This design was run with modified .lib files in place of the original ASAP7 PDK's. Gate delays, capacitances and power were changed (see the excerpt below), so these are not the results of the original ASAP7. The PDK's .lef, .gds and wire RC files are unchanged.

**config.mk**
```make
export PLATFORM = asap7
export DESIGN_NAME = float_divider
export DESIGN_NICKNAME = d
export VERILOG_FILES = /design/src/rtl/fp_pkg.sv /design/src/rtl/fp_mant_divider.sv /design/src/rtl/float_divider.sv
export SDC_FILE = /design/constraint.sdc
export NUM_CORES = 1
export LEC_CHECK = 0
export ABC_AREA = 1
export BUFFER_PORTS_ARGS = -buffer_cell BUFx2_ASAP7_75t_R
export CORE_AREA = 1.2 1.2 20.3 20.5
export CORNER = WC
export DETAILED_ROUTE_END_ITERATION = 10
export DIE_AREA = 0 0 21.5 21.7
export PLACE_DENSITY = 0.82
export SYNTH_ARGS = -nofsm -noshare
export SYNTH_HDL_FRONTEND = slang
export SYNTH_SLANG_ARGS = --single-unit
export TNS_END_PERCENT = 10
export WC_NLDM_LIB_FILES = /design/modified/asap7sc7p5t_AO_RVT_SS_nldm_211120.lib /design/modified/asap7sc7p5t_INVBUF_RVT_SS_nldm_220122.lib /design/modified/asap7sc7p5t_OA_RVT_SS_nldm_211120.lib /design/modified/asap7sc7p5t_SIMPLE_RVT_SS_nldm_211120.lib /design/modified/asap7sc7p5t_SEQ_RVT_SS_nldm_220123.lib
```
**constraint.sdc**
```tcl
# times in ps, capacitances in fF
create_clock -name clk -period 1360 [get_ports clk]
set_input_delay 272 -clock clk [delete_from_list [all_inputs] [get_ports clk]]
set_output_delay 272 -clock clk [all_outputs]
set_load 2 [all_outputs]
```
**src/rtl/fp_pkg.sv**
```systemverilog
// Shared FP arithmetic definitions: operand/result type codes, constants,
// sequencer state encoding and operand classification.
package fp_pkg;

  typedef enum logic [1:0] {
    T_NUM,
    T_NAN,
    T_ZER,
    T_INF
  } fp_type_t;

  localparam int          BIAS = 127;
  localparam logic [31:0] QNAN = 32'h7FFF_FFFF;
  localparam logic [31:0] INF  = 32'h7F80_0000;

  typedef enum logic [2:0] {
    ST_IDLE,
    ST_CLASS,
    ST_DIV,
    ST_NORM,
    ST_ROUND,
    ST_RANGE,
    ST_FINISH
  } state_t;

  // Subnormals are flushed to zero.
  function automatic fp_type_t classify(input logic [7:0] ex, input logic [22:0] frac);
    if (ex == 8'hFF) return (frac == 23'd0) ? T_INF : T_NAN;
    if (ex == 8'h00) return T_ZER;
    return T_NUM;
  endfunction

endpackage

```
**src/rtl/fp_mant_divider.sv**
```systemverilog
// 26-step restoring divider for two 24-bit mantissas; produces q = floor(m1*2^25/m2).
module fp_mant_divider
  import fp_pkg::*;
(
  input  logic        clk,
  input  logic        rst,
  input  logic        start,
  input  logic [23:0] m1,
  input  logic [23:0] m2,
  output logic        busy,
  output logic [25:0] q
);

  logic [24:0] r;
  logic [23:0] d;
  logic [4:0]  cnt;
  logic        active;
  logic [24:0] diff;
  logic        ge;

  assign diff = r - {1'b0, d};
  assign ge   = (r >= {1'b0, d});
  // busy drops during the final step so the caller can leave on that same edge.
  assign busy = active && (cnt != 5'd0);

  always_ff @(posedge clk or posedge rst) begin
    if (rst) begin
      r      <= '0;
      d      <= '0;
      cnt    <= '0;
      active <= 1'b0;
      q      <= '0;
    end else if (start) begin
      r      <= {1'b0, m1};
      d      <= m2;
      cnt    <= 5'd25;
      active <= 1'b1;
      q      <= '0;
    end else if (active) begin
      q[cnt] <= ge;
      // Remainder stays below 2*d, so the shifted value always fits 25 bits.
      r      <= ge ? {diff[23:0], 1'b0} : {r[23:0], 1'b0};
      if (cnt == 5'd0) active <= 1'b0;
      else             cnt    <= cnt - 5'd1;
    end
  end

endmodule

```
**src/rtl/float_divider.sv**
```systemverilog
// Sequential IEEE754 single-precision divider, res = op1 / op2, ready/done handshake:
// ready is a start request sampled only when idle; done pulses one cycle as res updates.
module float_divider
  import fp_pkg::*;
(
  input  logic        clk,
  input  logic        rst,
  input  logic        ready,
  input  logic [31:0] op1,
  input  logic [31:0] op2,
  output logic [31:0] res,
  output logic        done
);

  state_t             state;
  logic               s1, s2;
  logic [7:0]         e1r, e2r;
  logic [23:0]        m1r, m2r;
  fp_type_t           rtype;
  logic signed [9:0]  e;
  logic [23:0]        sig;
  logic               guard;

  fp_type_t           t1, t2, rt_next;
  logic               div_start;
  logic               div_busy;
  logic [25:0]        q;
  logic [24:0]        sig_inc;
  logic [30:0]        body;

  always_comb begin
    t1 = classify(e1r, m1r[22:0]);
    t2 = classify(e2r, m2r[22:0]);
    rt_next = T_NUM;
    if (t1 == T_NAN || t2 == T_NAN || (t1 == T_ZER && t2 == T_ZER) ||
        (t1 == T_INF && t2 == T_INF))
      rt_next = T_NAN;
    else if (t1 == T_INF || t2 == T_ZER)
      rt_next = T_INF;
    else if (t1 == T_ZER || t2 == T_INF)
      rt_next = T_ZER;
  end

  assign div_start = (state == ST_CLASS) && (rt_next == T_NUM);
  assign sig_inc   = {1'b0, sig} + {24'd0, guard};

  always_comb begin
    case (rtype)
      T_ZER:   body = 31'd0;
      T_INF:   body = INF[30:0];
      T_NAN:   body = QNAN[30:0];
      default: body = {e[7:0], sig[22:0]};
    endcase
  end

  fp_mant_divider u_mant (
    .clk   (clk),
    .rst   (rst),
    .start (div_start),
    .m1    (m1r),
    .m2    (m2r),
    .busy  (div_busy),
    .q     (q)
  );

  always_ff @(posedge clk or posedge rst) begin
    if (rst) begin
      state <= ST_IDLE;
      s1    <= 1'b0;
      s2    <= 1'b0;
      e1r   <= '0;
      e2r   <= '0;
      m1r   <= '0;
      m2r   <= '0;
      rtype <= T_NUM;
      e     <= '0;
      sig   <= '0;
      guard <= 1'b0;
      res   <= '0;
      done  <= 1'b0;
    end else begin
      done <= 1'b0;
      case (state)
        ST_IDLE: begin
          if (ready) begin
            s1    <= op1[31];
            s2    <= op2[31];
            e1r   <= op1[30:23];
            e2r   <= op2[30:23];
            m1r   <= {1'b1, op1[22:0]};
            m2r   <= {1'b1, op2[22:0]};
            state <= ST_CLASS;
          end
        end
        ST_CLASS: begin
          rtype <= rt_next;
          // Biased exponent spans -126..380, held as 10-bit signed.
          e     <= $signed({2'b00, e1r}) - $signed({2'b00, e2r}) + $signed(10'(BIAS));
          state <= (rt_next == T_NUM) ? ST_DIV : ST_FINISH;
        end
        ST_DIV: begin
          if (!div_busy) state <= ST_NORM;
        end
        ST_NORM: begin
          if (q[25]) begin
            sig   <= q[25:2];
            guard <= q[1];
          end else begin
            sig   <= q[24:1];
            guard <= q[0];
            e     <= e - 10'sd1;
          end
          state <= ST_ROUND;
        end
        ST_ROUND: begin
          if (sig_inc[24]) begin
            sig <= 24'h80_0000;
            e   <= e + 10'sd1;
          end else begin
            sig <= sig_inc[23:0];
          end
          state <= ST_RANGE;
        end
        ST_RANGE: begin
          if (e <= 10'sd0)        rtype <= T_ZER;
          else if (e >= 10'sd255) rtype <= T_INF;
          state <= ST_FINISH;
        end
        ST_FINISH: begin
          res   <= {s1 ^ s2, body};
          done  <= 1'b1;
          state <= ST_IDLE;
        end
        default: state <= ST_IDLE;
      endcase
    end
  end

endmodule

```
**asap7_excerpts/config.mk**
```make
# From asap7/config.mk (excerpt)
# The design's config.mk overrides what is set with ?=.
export DONT_USE_CELLS          = *x1p*_ASAP7* *xp*_ASAP7*
export DONT_USE_CELLS          += SDF* ICG*
export IO_PLACER_H             ?= M4
export IO_PLACER_V             ?= M5
export PLACE_DENSITY ?= 0.60
export MIN_ROUTING_LAYER       ?= M2
export MIN_CLK_ROUTING_LAYER   ?= M4
export MAX_ROUTING_LAYER       ?= M7
```
**asap7_excerpts/tech.lef**
```lef
# From asap7/lef/asap7_tech_1x_201209.lef (excerpt)
LAYER M2
  TYPE ROUTING ;
  DIRECTION HORIZONTAL ;
  WIDTH 0.018 ;
  PITCH 0.045 0.036 ;
END M2
LAYER M3
  TYPE ROUTING ;
  DIRECTION VERTICAL ;
  PITCH 0.036 ;
  WIDTH 0.018 ;
END M3
LAYER M4
  TYPE ROUTING ;
  DIRECTION HORIZONTAL ;
  PITCH 0.048 ;
  WIDTH 0.024 ;
END M4
LAYER M5
  TYPE ROUTING ;
  DIRECTION VERTICAL ;
  PITCH 0.048 ;
  WIDTH 0.024 ;
END M5
LAYER M6
  TYPE ROUTING ;
  DIRECTION HORIZONTAL ;
  PITCH 0.064 ;
  WIDTH 0.032 ;
END M6
LAYER M7
  TYPE ROUTING ;
  DIRECTION VERTICAL ;
  PITCH 0.064 ;
  WIDTH 0.032 ;
  TYPE ROUTING ;
  DIRECTION VERTICAL ;
END M7
# From asap7/lef/asap7sc7p5t_28_R_1x_220121a.lef (excerpt)
SITE asap7sc7p5t
  CLASS CORE ;
  SIZE 0.054 BY 0.270 ;
END asap7sc7p5t
```
**asap7_excerpts/setRC.tcl**
```tcl
# From asap7/setRC.tcl (excerpt)
# kohm/um and fF/um, for estimates until the routed wires are extracted.
set_layer_rc -layer M2 -resistance 4.62311E-02 -capacitance 1.84542E-01
set_layer_rc -layer M3 -resistance 3.63251E-02 -capacitance 1.53955E-01
set_layer_rc -layer M4 -resistance 2.03083E-02 -capacitance 1.89434E-01
set_layer_rc -layer M5 -resistance 1.93005E-02 -capacitance 1.71593E-01
set_layer_rc -layer M6 -resistance 1.18619E-02 -capacitance 1.76146E-01
set_layer_rc -layer M7 -resistance 1.25311E-02 -capacitance 1.47030E-01
set_wire_rc -signal -resistance 3.23151E-02 -capacitance 1.73323E-01
set_wire_rc -clock -resistance 5.13971E-02 -capacitance 1.44549E-01
```
**asap7_excerpts/modified/cells.lib**
```liberty
/* Modified .lib (not the original ASAP7 values) */
/* Excerpt of the modified library that the flow read. It holds, for a selection of cell families,
   the type with the most total area after synthesis. It also covers part of the worst setup path
   after layout. Some of that path's arcs have their delay table, with only the index points near
   the path's slews and loads. Further tables are examples, with their first few index points only.
   All files have the units and conditions of the first. Everything else is left out. */
/* /design/modified/asap7sc7p5t_AO_RVT_SS_nldm_211120.lib (modified) */
library (asap7sc7p5t_AO_RVT_SS_nldm_211120) {
  delay_model : table_lookup;
  capacitive_load_unit (1,ff);
  leakage_power_unit : "1pW";
  time_unit : "1ps";
  voltage_unit : "1V";
  nom_voltage : 0.63;
  lu_table_template (delay_template_7x7_x1) {
    variable_1 : input_net_transition;
    variable_2 : total_output_net_capacitance;
  }
  cell (AO21x1_ASAP7_75t_R) {
    area : 0.08748;
    leakage_power () {
      value : 3446.43;
    }
    pin (Y) {
      direction : output;
      function : "(A1 * A2) + (B)";
      max_capacitance : 46.08;
      timing () {
        related_pin : "A1";
        timing_sense : positive_unate;
        timing_type : combinational;
        cell_rise (delay_template_7x7_x1) {
          index_1 ("5, 10");
          index_2 ("0.72, 1.44, 2.88");
          values ( \
            "25.5116, 30.9403, 40.9421", \
            "26.8171, 32.249, 42.2494" \
          );
        }
      }
    }
    pin (A1) {
      direction : input;
      capacitance : 0.658568;
    }
    pin (A2) {
      direction : input;
      capacitance : 0.676163;
    }
    pin (B) {
      direction : input;
      capacitance : 0.6773;
    }
  }
}
/* /design/modified/asap7sc7p5t_INVBUF_RVT_SS_nldm_220122.lib (modified) */
library (asap7sc7p5t_INVBUF_RVT_SS_nldm_211120) {
  lu_table_template (delay_template_7x7_x1) {
    variable_1 : input_net_transition;
    variable_2 : total_output_net_capacitance;
  }
  cell (BUFx2_ASAP7_75t_R) {
    area : 0.0729;
    leakage_power () {
      value : 4413.01;
    }
    pin (Y) {
      direction : output;
      function : "A";
      max_capacitance : 92.16;
      timing () {
        related_pin : "A";
        timing_sense : positive_unate;
        timing_type : combinational;
        cell_fall (delay_template_7x7_x1) {
          index_1 ("80, 160");
          index_2 ("11.52, 23.04, 46.08");
          values ( \
            "50.4342, 68.3693, 103.772", \
            "60.5748, 78.6259, 114.227" \
          );
        }
      }
    }
    pin (A) {
      direction : input;
      capacitance : 0.582475;
    }
  }
  cell (INVx1_ASAP7_75t_R) {
    area : 0.04374;
    leakage_power () {
      value : 1096.09;
    }
    pin (Y) {
      direction : output;
      function : "!A";
      max_capacitance : 46.08;
    }
    pin (A) {
      direction : input;
      capacitance : 0.61928;
    }
  }
  cell (INVx2_ASAP7_75t_R) {
    area : 0.05832;
    pin (Y) {
      direction : output;
      function : "!A";
      max_capacitance : 92.16;
      timing () {
        related_pin : "A";
        timing_sense : negative_unate;
        timing_type : combinational;
        cell_fall (delay_template_7x7_x1) {
          index_1 ("80, 160, 320");
          index_2 ("11.52, 23.04");
          values ( \
            "48.6736, 71.1313", \
            "67.3186, 95.5088", \
            "92.5664, 132.554" \
          );
        }
      }
    }
    pin (A) {
      direction : input;
      capacitance : 1.18702;
    }
  }
}
/* /design/modified/asap7sc7p5t_OA_RVT_SS_nldm_211120.lib (modified) */
library (asap7sc7p5t_OA_RVT_SS_nldm_211120) {
  lu_table_template (delay_template_7x7_x1) {
    variable_1 : input_net_transition;
    variable_2 : total_output_net_capacitance;
  }
  power_lut_template (power_template_7x7_x1) {
    variable_1 : input_transition_time;
    variable_2 : total_output_net_capacitance;
  }
  cell (OAI21x1_ASAP7_75t_R) {
    area : 0.11664;
    leakage_power () {
      value : 4620.29;
    }
    pin (Y) {
      direction : output;
      function : "(!A1 * !A2) + (!B)";
      max_capacitance : 46.08;
      timing () {
        related_pin : "A1";
        timing_sense : negative_unate;
        timing_type : combinational;
        cell_rise (delay_template_7x7_x1) {
          index_1 ("20, 40");
          index_2 ("2.88, 5.76");
          values ( \
            "27.475, 42.4808", \
            "32.4895, 47.607" \
          );
        }
      }
      internal_power () {
        related_pin : "B";
        when : "(!A1 * A2)";
        rise_power (power_template_7x7_x1) {
          index_1 ("5, 10, 20");
          index_2 ("0.72, 1.44");
          values ( \
            "0.262916, 0.266206", \
            "0.258243, 0.261525", \
            "0.25194, 0.256362" \
          );
        }
      }
    }
    pin (A1) {
      direction : input;
      capacitance : 1.22361;
    }
    pin (A2) {
      direction : input;
      capacitance : 1.0405;
    }
    pin (B) {
      direction : input;
      capacitance : 1.3894;
    }
  }
}
/* /design/modified/asap7sc7p5t_SIMPLE_RVT_SS_nldm_211120.lib (modified) */
library (asap7sc7p5t_SIMPLE_RVT_SS_nldm_211120) {
  lu_table_template (delay_template_7x7_x1) {
    variable_1 : input_net_transition;
    variable_2 : total_output_net_capacitance;
  }
  power_lut_template (power_template_7x7_x1) {
    variable_1 : input_transition_time;
    variable_2 : total_output_net_capacitance;
  }
  cell (AND2x2_ASAP7_75t_R) {
    area : 0.08748;
    leakage_power () {
      value : 4765.35;
    }
    pin (Y) {
      direction : output;
      function : "(A * B)";
      max_capacitance : 92.16;
      timing () {
        related_pin : "A";
        timing_sense : positive_unate;
        timing_type : combinational;
        cell_rise (delay_template_7x7_x1) {
          index_1 ("5, 10, 20, 40");
          index_2 ("1.44, 2.88");
          values ( \
            "22.382, 26.8698", \
            "23.5098, 27.9955", \
            "25.5819, 30.0535", \
            "29.4281, 33.8441" \
          );
        }
      }
    }
    pin (A) {
      direction : input;
      capacitance : 0.675719;
    }
    pin (B) {
      direction : input;
      capacitance : 0.740486;
    }
  }
  cell (MAJx2_ASAP7_75t_R) {
    area : 0.13122;
    leakage_power () {
      value : 6349.93;
    }
    pin (Y) {
      direction : output;
      function : "(A * B) + (A * C) + (B * C)";
      max_capacitance : 92.16;
      timing () {
        related_pin : "A";
        timing_sense : positive_unate;
        timing_type : combinational;
        cell_rise (delay_template_7x7_x1) {
          index_1 ("5, 10, 20");
          index_2 ("1.44, 2.88, 5.76");
          values ( \
            "28.8561, 34.2155, 43.4965", \
            "30.2442, 35.5887, 44.881", \
            "33.1536, 38.4864, 47.761" \
          );
        }
      }
    }
    pin (A) {
      direction : input;
      capacitance : 0.667056;
    }
    pin (B) {
      direction : input;
      capacitance : 1.25548;
    }
    pin (C) {
      direction : input;
      capacitance : 1.05915;
    }
  }
  cell (NAND2x1_ASAP7_75t_R) {
    area : 0.08748;
    leakage_power () {
      value : 1917.41;
    }
    pin (Y) {
      direction : output;
      function : "(!A) + (!B)";
      max_capacitance : 46.08;
      timing () {
        related_pin : "B";
        timing_sense : negative_unate;
        timing_type : combinational;
        cell_rise (delay_template_7x7_x1) {
          index_1 ("160, 320");
          index_2 ("1.44, 2.88");
          values ( \
            "53.0757, 71.5333", \
            "71.9807, 96.7436" \
          );
        }
      }
    }
    pin (A) {
      direction : input;
      capacitance : 1.30411;
    }
    pin (B) {
      direction : input;
      capacitance : 1.30347;
    }
  }
  cell (NOR2x1_ASAP7_75t_R) {
    area : 0.08748;
    leakage_power () {
      value : 1880.02;
    }
    pin (Y) {
      direction : output;
      function : "(!A * !B)";
      max_capacitance : 46.08;
      timing () {
        related_pin : "A";
        timing_sense : negative_unate;
        timing_type : combinational;
        cell_rise (delay_template_7x7_x1) {
          index_1 ("80, 160");
          index_2 ("0.72, 1.44");
          values ( \
            "22.5592, 28.5418", \
            "26.4456, 34.4388" \
          );
        }
      }
      internal_power () {
        related_pin : "B";
        rise_power (power_template_7x7_x1) {
          index_1 ("5, 10, 20");
          index_2 ("0.72, 1.44, 2.88");
          values ( \
            "0.290082, 0.294304, 0.296622", \
            "0.282304, 0.287369, 0.291605", \
            "0.27603, 0.28015, 0.286474" \
          );
        }
      }
    }
    pin (A) {
      direction : input;
      capacitance : 1.13765;
    }
    pin (B) {
      direction : input;
      capacitance : 1.15634;
    }
  }
  cell (OR3x1_ASAP7_75t_R) {
    area : 0.08748;
    leakage_power () {
      value : 1910.77;
    }
    pin (Y) {
      direction : output;
      function : "(A) + (B) + (C)";
      max_capacitance : 46.08;
      timing () {
        related_pin : "A";
        timing_sense : positive_unate;
        timing_type : combinational;
        cell_rise (delay_template_7x7_x1) {
          index_1 ("5, 10, 20");
          index_2 ("0.72, 1.44, 2.88");
          values ( \
            "14.6306, 18.3371, 25.4394", \
            "15.957, 19.6816, 26.8174", \
            "18.6021, 22.307, 29.3617" \
          );
        }
      }
    }
    pin (A) {
      direction : input;
      capacitance : 0.807293;
    }
    pin (B) {
      direction : input;
      capacitance : 0.751027;
    }
    pin (C) {
      direction : input;
      capacitance : 0.751793;
    }
  }
  cell (TIEHIx1_ASAP7_75t_R) {
    area : 0.04374;
    leakage_power () {
      value : 3.047;
    }
    pin (H) {
      direction : output;
      function : "1";
    }
  }
  cell (XOR2x2_ASAP7_75t_R) {
    area : 0.16038;
    leakage_power () {
      value : 8755.47;
    }
    pin (Y) {
      direction : output;
      function : "(A * !B) + (!A * B)";
      max_capacitance : 92.16;
      timing () {
        related_pin : "A";
        timing_sense : positive_unate;
        timing_type : combinational;
        when : "!B";
        cell_rise (delay_template_7x7_x1) {
          index_1 ("5, 10, 20");
          index_2 ("1.44, 2.88");
          values ( \
            "35.9602, 42.6069", \
            "37.5459, 44.1783", \
            "40.2773, 46.9096" \
          );
        }
      }
    }
    pin (A) {
      direction : input;
      capacitance : 1.15227;
    }
    pin (B) {
      direction : input;
      capacitance : 1.22557;
    }
  }
}
/* /design/modified/asap7sc7p5t_SEQ_RVT_SS_nldm_220123.lib (modified) */
library (asap7sc7p5t_SEQ_RVT_SS_nldm_220123) {
  lu_table_template (delay_template_7x7) {
    variable_1 : input_net_transition;
    variable_2 : total_output_net_capacitance;
  }
  power_lut_template (passive_power_template_7x1) {
    variable_1 : input_transition_time;
  }
  cell (DFFASRHQNx1_ASAP7_75t_R) {
    area : 0.37908;
    leakage_power () {
      value : 6166.76;
    }
    pin (QN) {
      direction : output;
      function : "IQN";
      max_capacitance : 46.08;
      timing () {
        related_pin : "CLK";
        timing_sense : non_unate;
        timing_type : rising_edge;
        cell_fall (delay_template_7x7) {
          index_1 ("10, 20");
          index_2 ("5.76, 11.52");
          values ( \
            "140.177, 176.477", \
            "144.276, 180.553" \
          );
        }
      }
    }
    pin (CLK) {
      direction : input;
      capacitance : 0.447001;
      internal_power () {
        when : "(!D * !RESETN * !SETN * !QN)";
        rise_power (passive_power_template_7x1) {
          index_1 ("5, 10");
          values ( \
            "0.312034, 0.309723" \
          );
        }
      }
    }
    pin (D) {
      direction : input;
      capacitance : 0.543645;
    }
    pin (RESETN) {
      direction : input;
      capacitance : 0.725146;
    }
    pin (SETN) {
      direction : input;
      capacitance : 1.0572;
    }
    ff (IQN,IQNN) {
      clear : "!SETN";
      clocked_on : "CLK";
      next_state : "!D";
      preset : "!RESETN";
    }
  }
}
```
The following results are with the modified .lib, not the original.
# --- Word-level counts from Yosys, hierarchy flattened ---
# Index checks and enable logic that the tools add are counted.
# Widths: inputs -> output; s select.
word_totals:
  out_inout_bits: 33
  elab_cells: 130
  reg_bits: 220
  input_bits: 67
classes:
  reduce_logical: 27
  n_eq_ne: 23
  n_lt_le_gt_ge: 5
  n_addsub: 7
  n_bitwise: 1
  mux: 49
op_table:
  columns: ["operator", "count"]
  rows:
  - ["$pmux 31 s3", 1]
  - ["$mux 25", 3]
  - ["$mux 26", 2]
  - ["$mux 24", 2]
  - ["$pmux 24 s2", 1]
  - ["$logic_not 23->1", 2]
  - ["$mux 2", 15]
  - ["$pmux 10 s3", 1]
  - ["$bwmux 26", 1]
  - ["$add 24x1->25", 1]
  - ["$ge 25x24->1", 1]
  - ["$sub 24x24->24", 1]
  - ["$mux 10", 2]
  - ["$pmux 3 s6", 1]
  - ["$eq 8x8->1 const B", 2]
  - ["$logic_not 8->1", 2]
  - ["$mux 5", 3]
  - ["$eq 2x2->1 const B", 6]
  - ["$mux 1", 12]
  - ["$add 10x2->10 const B", 1]
  - ["$add 9x8->10 const B", 1]
  - ["$ge 10x9->1 const B", 1]
  - ["$le 10x1->1 const B", 1]
  - ["$ne 2x2->1 const B", 5]
  - ["24 further kinds", 44]

# --- Logic depth before layout (Yosys ltp) ---
logic_depth:
  ltp_word: 15
  ltp_mapped: 16
  mapped_depth_nobuf: 15

# --- Modules after synthesis ---
# A second synthesis with hierarchy kept.
hier_totals:
  hier_cells: 1735
  hier_area_um2: 217.009
by_module_without_submodules:
  columns: ["mod", "cells_per_inst", "n_inst", "seq_area_each_um2", "area_each_um2"]
  rows:
  - ["float_divider", 964, 1, 52.313, 123.930]
  - ["fp_mant_divider", 771, 1, 30.705, 93.079]

# --- Least setup slack after synthesis ---
# OpenSTA, ideal clock, no wires.
synth_timing:
  kind: "register -> register"
  start: "register state[2]"
  end: "register e[8]"
  arrival_ps: 565.7
  stages_incl_launch_ff: 16
  setup_ps: 40.4
  slack_ps: 753.9
  synth_period_minus_slack_ps: 606.1
  n_path_buf: 4
  path_cell_list: "DFFASRHQNx1 -> INVx2 -> AND3x1 -> BUFx2 -> BUFx2 -> BUFx2 -> BUFx2 -> FAx1 -> INVx1 -> OR3x1 -> NAND2x1 -> INVx1 -> OAI22x1 -> AND2x2 -> OAI21x1 -> OAI21x1"
synth_between:
  elab_chain_len: 3
  word_cells_on_any_way: 8
synth_lines:
  columns: ["item", "line_no", "rtl"]
  rows:
  - ["start, declared", "float_divider.sv:15", "state_t state;"]
  - ["start signal, assigned", "float_divider.sv:99", "state <= (rt_next == T_NUM) ? ST_DIV : ST_FINISH;"]
  - ["$eq 3x2->1, or another cell as far along", "float_divider.sv:83", "case (state)"]
  - ["$ne 2x2->1 (no source line) or $reduce_bool 3->1 (tied branches)", null, null]
  - ["$reduce_and 3->1 (no source line)", null, null]
  - ["end signal, assigned", "float_divider.sv:98", "e <= $signed({2'b00, e1r}) - $signed({2'b00, e2r}) + $signed(10'(BIAS));"]
  - ["end signal, assigned", "float_divider.sv:111", "e <= e - 10'sd1;"]
  - ["end signal, assigned", "float_divider.sv:118", "e <= e + 10'sd1;"]
  - ["end, declared", "float_divider.sv:20", "logic signed [9:0] e;"]
# Parallel ways exist; a longest one is shown, timed or not.
# A chain may end at the register's enable or synchronous reset.

# --- Worst setup path after layout ---
layout_timing:
  start: "register e2r[3]"
  end: "register u_mant.active"
layout_between:
  elab_chain_len: 13
  word_cells_on_any_way: 24
layout_lines:
  columns: ["item", "line_no", "rtl"]
  rows:
  - ["start, declared", "float_divider.sv:17", "logic [7:0] e1r, e2r;"]
  - ["start signal, assigned", "float_divider.sv:89", "e2r <= op2[30:23];"]
  - ["$logic_not 8->1", "fp_pkg.sv:29", "if (ex == 8'h00) return T_ZER;"]
  - ["$mux 1 (2 in series)", "fp_pkg.sv:29", null]
  - ["$mux 2", "fp_pkg.sv:30", "return T_NUM;"]
  - ["$mux 2 *", "fp_pkg.sv:29", null]
  - ["$eq 2x2->1, or another cell as far along", "float_divider.sv:36, float_divider.sv:40", null]
  - ["$logic_or 1x1->1, or another cell as far along", "float_divider.sv:40", "else if (t1 == T_ZER || t2 == T_INF)"]
  - ["$mux 2 or $logic_or 1x1->1 (tied branches)", "float_divider.sv:40, float_divider.sv:35", null]
  - ["$mux 2 or $logic_or 1x1->1 (tied branches)", "float_divider.sv:38, float_divider.sv:35", null]
  - ["$mux 2 *", "float_divider.sv:35", "if (t1 == T_NAN || t2 == T_NAN || (t1 == T_ZER && t2 == T_ZER) ||"]
  - ["$logic_not 2->1 *", "float_divider.sv:44", "assign div_start = (state == ST_CLASS) && (rt_next == T_NUM);"]
  - ["$logic_and 1x1->1 *", "float_divider.sv:44", null]
  - ["$mux 1 *", "fp_mant_divider.sv:33", "end else if (start) begin"]
  - ["end signal, assigned", "fp_mant_divider.sv:31", "active <= 1'b0;"]
  - ["end signal, assigned", "fp_mant_divider.sv:37", "active <= 1'b1;"]
  - ["end signal, assigned", "fp_mant_divider.sv:43", "if (cnt == 5'd0) active <= 1'b0;"]
  - ["end, declared", "fp_mant_divider.sv:17", "logic active;"]
# Mark *: on every way between the ends. The rest lies on a longest branch, timed or not. The select of a mux whose other input is x is not followed.

# --- Cells and area after synthesis, for the excerpt's cell types ---
synth_cell_usage:
  columns: ["cell", "count", "area_um2"]
  rows:
  - ["DFFASRHQNx1", 219, 83.019]
  - ["NOR2x1", 263, 23.007]
  - ["OAI21x1", 182, 21.228]
  - ["AO21x1", 209, 18.283]
  - ["AND2x2", 137, 11.985]
  - ["INVx1", 252, 11.022]
  - ["NAND2x1", 94, 8.223]
  - ["BUFx2", 92, 6.707]
  - ["XOR2x2", 24, 3.849]
  - ["OR3x1", 32, 2.799]
  - ["MAJx2", 5, 0.656]
  - ["INVx2", 6, 0.350]
  - ["TIEHIx1", 1, 0.044]
  - ["other types (23)", 275, 31.172]
  - ["total", 1791, 222.345]

# --- Cell delays on the worst setup path of the routed design ---
# Extracted parasitics: loads include the wires, and delays are computed at the effective capacitance, not at the whole load.
layout_launch:
  kind: "register -> register"
  launch_clock_arrival_ps: 90.7
layout_path_arcs:
  columns: ["cell", "arc", "edges", "input_wire_delay_ps", "input_slew_ps", "fanout", "load_fF", "cell_delay_ps"]
  rows:
  - ["DFFASRHQNx1", "CLK->QN", "rise->fall", 0.0, 14.4, 6, 7.68, 153.8]
  - ["NOR2x1", "A->Y", "fall->rise", 0.7, 120.4, 1, 0.82, 25.5]
  - ["AND2x2", "B->Y", "rise->rise", 0.1, 33.5, 1, 1.06, 28.1]
  - ["AND2x2", "A->Y", "rise->rise", 0.2, 12.7, 2, 2.06, 25.9]
  - ["NAND2x1", "A->Y", "rise->fall", 0.2, 18.1, 2, 2.32, 21.3]
  - ["OAI21x1", "A1->Y", "fall->rise", 0.3, 28.2, 2, 2.93, 29.7]
  - ["NOR2x1", "B->Y", "rise->fall", 0.4, 45.0, 2, 2.96, 30.0]
  - ["NOR3x1", "C->Y", "fall->rise", 0.2, 33.5, 15, 13.92, 90.4]
  - ["AND3x1", "A->Y", "rise->rise", 3.2, 181.1, 1, 0.59, 51.8]
  - ["BUFx2", "A->Y", "rise->rise", 0.0, 18.0, 36, 35.96, 83.6]
  - ["INVx2", "A->Y", "rise->fall", 11.7, 184.8, 14, 17.27, 82.8]
  - ["BUFx2", "A->Y", "fall->fall", 8.0, 112.4, 44, 37.78, 78.6]
  - ["NAND2x1", "B->Y", "fall->rise", 30.8, 169.0, 2, 1.74, 58.0]
layout_capture:
  arrival_ps: 906.1
  required_ps: 1401.3
  slack_ps: 495.2

The following results are with the modified .lib, not the original.
==> flow_summary.json <==
{
  "synth_seq_area_share": 0.3734,
  "grt_max_degree": 112,
  "crit_required_ps": 1401,
  "crit_type": "register to register",
  "rsz0062_at_grt": "no",
  "n_fill_cell": 1864,
  "core_area_um2": 359.3,
  "cts.clk_slew.worst_paths_ps": 16,
  "wire_per_inst_um": 1.965,
  "die_w_um": 21.50,
  "hold_viol_final": 0,
  "critPathMaxFanout": 44,
  "synth_cells": 1791,
  "setup_viol": 0,
  "ys_async_sr_fraction": 1.000,
  "ctsResizeCount": 0,
  "ys_types": 36,
  "yosysWarningCount": 1,
  "overflow": 0,
  "finalCritPeriodShare": 0.6359,
  "status": "finished clean",
  "setup_tns_ps": 0,
  "clockRootBuffer": "BUFx4",
  "ir_drop_v": 0.002408,
  "vias_per_cell": 7.175,
  "m4_wirelength_um": 466,
  "p_leak_nw": 4424,
  "synth_top_cells_by_count": "263 x NOR2x1, 252 x INVx1, 219 x DFFASRHQNx1",
  "dp_cells": 2160,
  "worstSetupStartpointType": "register",
  "arrival_ps": 906,
  "power.total_mw": 1.541,
  "grt_pass1_wl_um": 7083,
  "cts_tree": "built",
  "num_vias": 15830,
  "drt_iter0_markers": 393,
  "worst_slew_pin_slew_ps": 266.1,
  "syn_avg_cell_area_um2": 0.1241,
  "numCtsBuffers": 26,
  "wl_um": 4334,
  "synth_top_area_share": 0.3734,
  "ys.flop_type": "DFFASRHQNx1",
  "rows": 70,
  "synth_area_um2": 222.3,
  "initial_core_util": 0.6189,
  "routed.top_layer": "M5",
  "cp-end-kind": "register",
  "relSlewSlack": 0.1684,
  "n_antenna_cell": 0,
  "grt_usage": 0.1117,
  "num_io_pins": 100,
  "ys_ff_latch": 219,
  "fmax_ghz": 1.156,
  "post-cts-setup-buffer-count": 0,
  "die_area_um2": 466.6,
  "finalMaxSlewViolations": 0,
  "io_buffers": 99,
  "cts_buffer_depth": 3,
  "fin_skew_ps": 9.337,
  "hpwl_um": 3245,
  "final_cell_area_um2": 243.4,
  "maxCapViolCount": 0,
  "synth.area.top_cells": "DFFASRHQNx1 37%, NOR2x1 10%, OAI21x1 9.5%, AO21x1 8.2%, AND2x2 5.4%",
  "finalNonFillerCells": 2206,
  "placed_area_um2": 236.7,
  "p_per_area_nw_per_um2": 6331,
  "cts-hold-fix-buffers": 0,
  "clkLatencyLatePin_ps": 92,
  "clock-sinks": 219,
  "drt-pass1-iter-count": 4,
  "drc": 0,
  "holdWs_ps": 93.28,
  "wl_m3_um": 2225,
  "period_minus_slack_ps": 864.8,
  "die_h_um": 21.70,
  "yosysMostFrequentCell": "NOR2x1",
  "final_nets": 2118,
  "yosys.area.top_type": "DFFASRHQNx1",
  "routabilityCongestion": 0.5538,
  "drive_gt1_frac": 0.2212,
  "drt-m2-wl_um": 1537,
  "grt_pass1_vias": 14620,
  "antenna_left": 0,
  "h-tree-depth": 1,
  "syn_to_final_growth_pct": 9.456,
  "hp-class": "register to register"
}
area by class of cell:
cell class	instances	area, um2	area share
clock buffers	44	6.517	0.02678
clock inverters	2	0.1458	0.0005991
inverters	259	11.49	0.04721
multi-input cells	1208	120.0	0.4931
flip-flops and latches	219	83.02	0.3411
well taps	140	4.082	0.01677
tie cells	219	9.579	0.03936
repair buffers	115	8.529	0.03505
power by group:
group,switching [mW],internal (mW),total (mW)
clock network,0.0550,0.0715,0.127
registers,0.0976,0.368,0.467
logic,0.516,0.428,0.947
final timing paths:
check / from / end / slack [ps] / cells after the start
max: e2r[3]$_DFFE_PP0P_ / u_mant.active$_DFF_PP0_ / 495 / 12
min in group asynchronous: rst / s1$_DFFE_PP0P_ / 188 / 2
min reg2reg: m2r[14]$_DFFE_PP0P_ / u_mant.d[14]$_DFFE_PP0P_ / 93 / 1
max reg2reg: e2r[3]$_DFFE_PP0P_ / u_mant.active$_DFF_PP0_ / 495 / 12
min: m2r[14]$_DFFE_PP0P_ / u_mant.d[14]$_DFFE_PP0P_ / 93 / 1
max in group asynchronous: rst / u_mant.r[17]$_DFFE_PP0P_ / 999 / 3
flip-flops by register name, indices dropped and copies added (netlist names), 2 cells and up:
signal,flops
e,10
e1r,8
e2r,8
m1r,24
m2r,23
res,32
rtype,2
sig,24
state,3
u_mant.cnt,5
u_mant.d,24
u_mant.q,26
u_mant.r,25
metrics by stage:
stage / setup WS, ps / utilization
2_1_floorplan: 214.3 / -
3_3_place_gp: 540.4 / 0.6589
3_5_place_dp: 532.8 / 0.6589
4_1_cts: 527.6 / 0.6774
5_1_grt: 479.7 / 0.6774
6_report: 495.2 / 0.6774
routing by layer:
layer	vias up	track usage
M3	932	0.2351
M5	0	0.01799
M4	94	0.02165
M6	0	0
M1	6076	-
M2	8726	0.2686
M7	-	0
worst max-delay path, cell delays in order (launching register included):
cell and delay, ps:
DFFASRHQNx1 154, NOR2x1 25, AND2x2 28, AND2x2 26, NAND2x1 21, OAI21x1 30, NOR2x1 30, NOR3x1 90
AND3x1 52, BUFx2 84, INVx2 83, BUFx2 79, NAND2x1 58
cell usage in the layout, fill, tap and decap left out, types with 13 or more instances in the layout:
master and n:
AND2x2 137, AND3x1 47, AND4x1 19, AO21x1 209
AOI21x1 21, BUFx2 121, BUFx8 29, DFFASRHQNx1 219
INVx1 251, NAND2x1 94, NOR2x1 263, NOR3x1 13
OA211x2 54, OA21x2 19, OAI21x1 182, OR2x2 28
OR3x1 32, TIEHIx1 219, XOR2x2 24
cells by family after synthesis:
logic type | after synthesis | synth area share
other cells | 1 | 0.0001967
flops | 219 | 0.3734
fa+ha+maj | 8 | 0.005705
compound gates | 517 | 0.2456
xor+xnor | 32 | 0.02308
buf+inv | 363 | 0.08669
simple gates | 651 | 0.2654
Power figures use the tool's default switching activity.
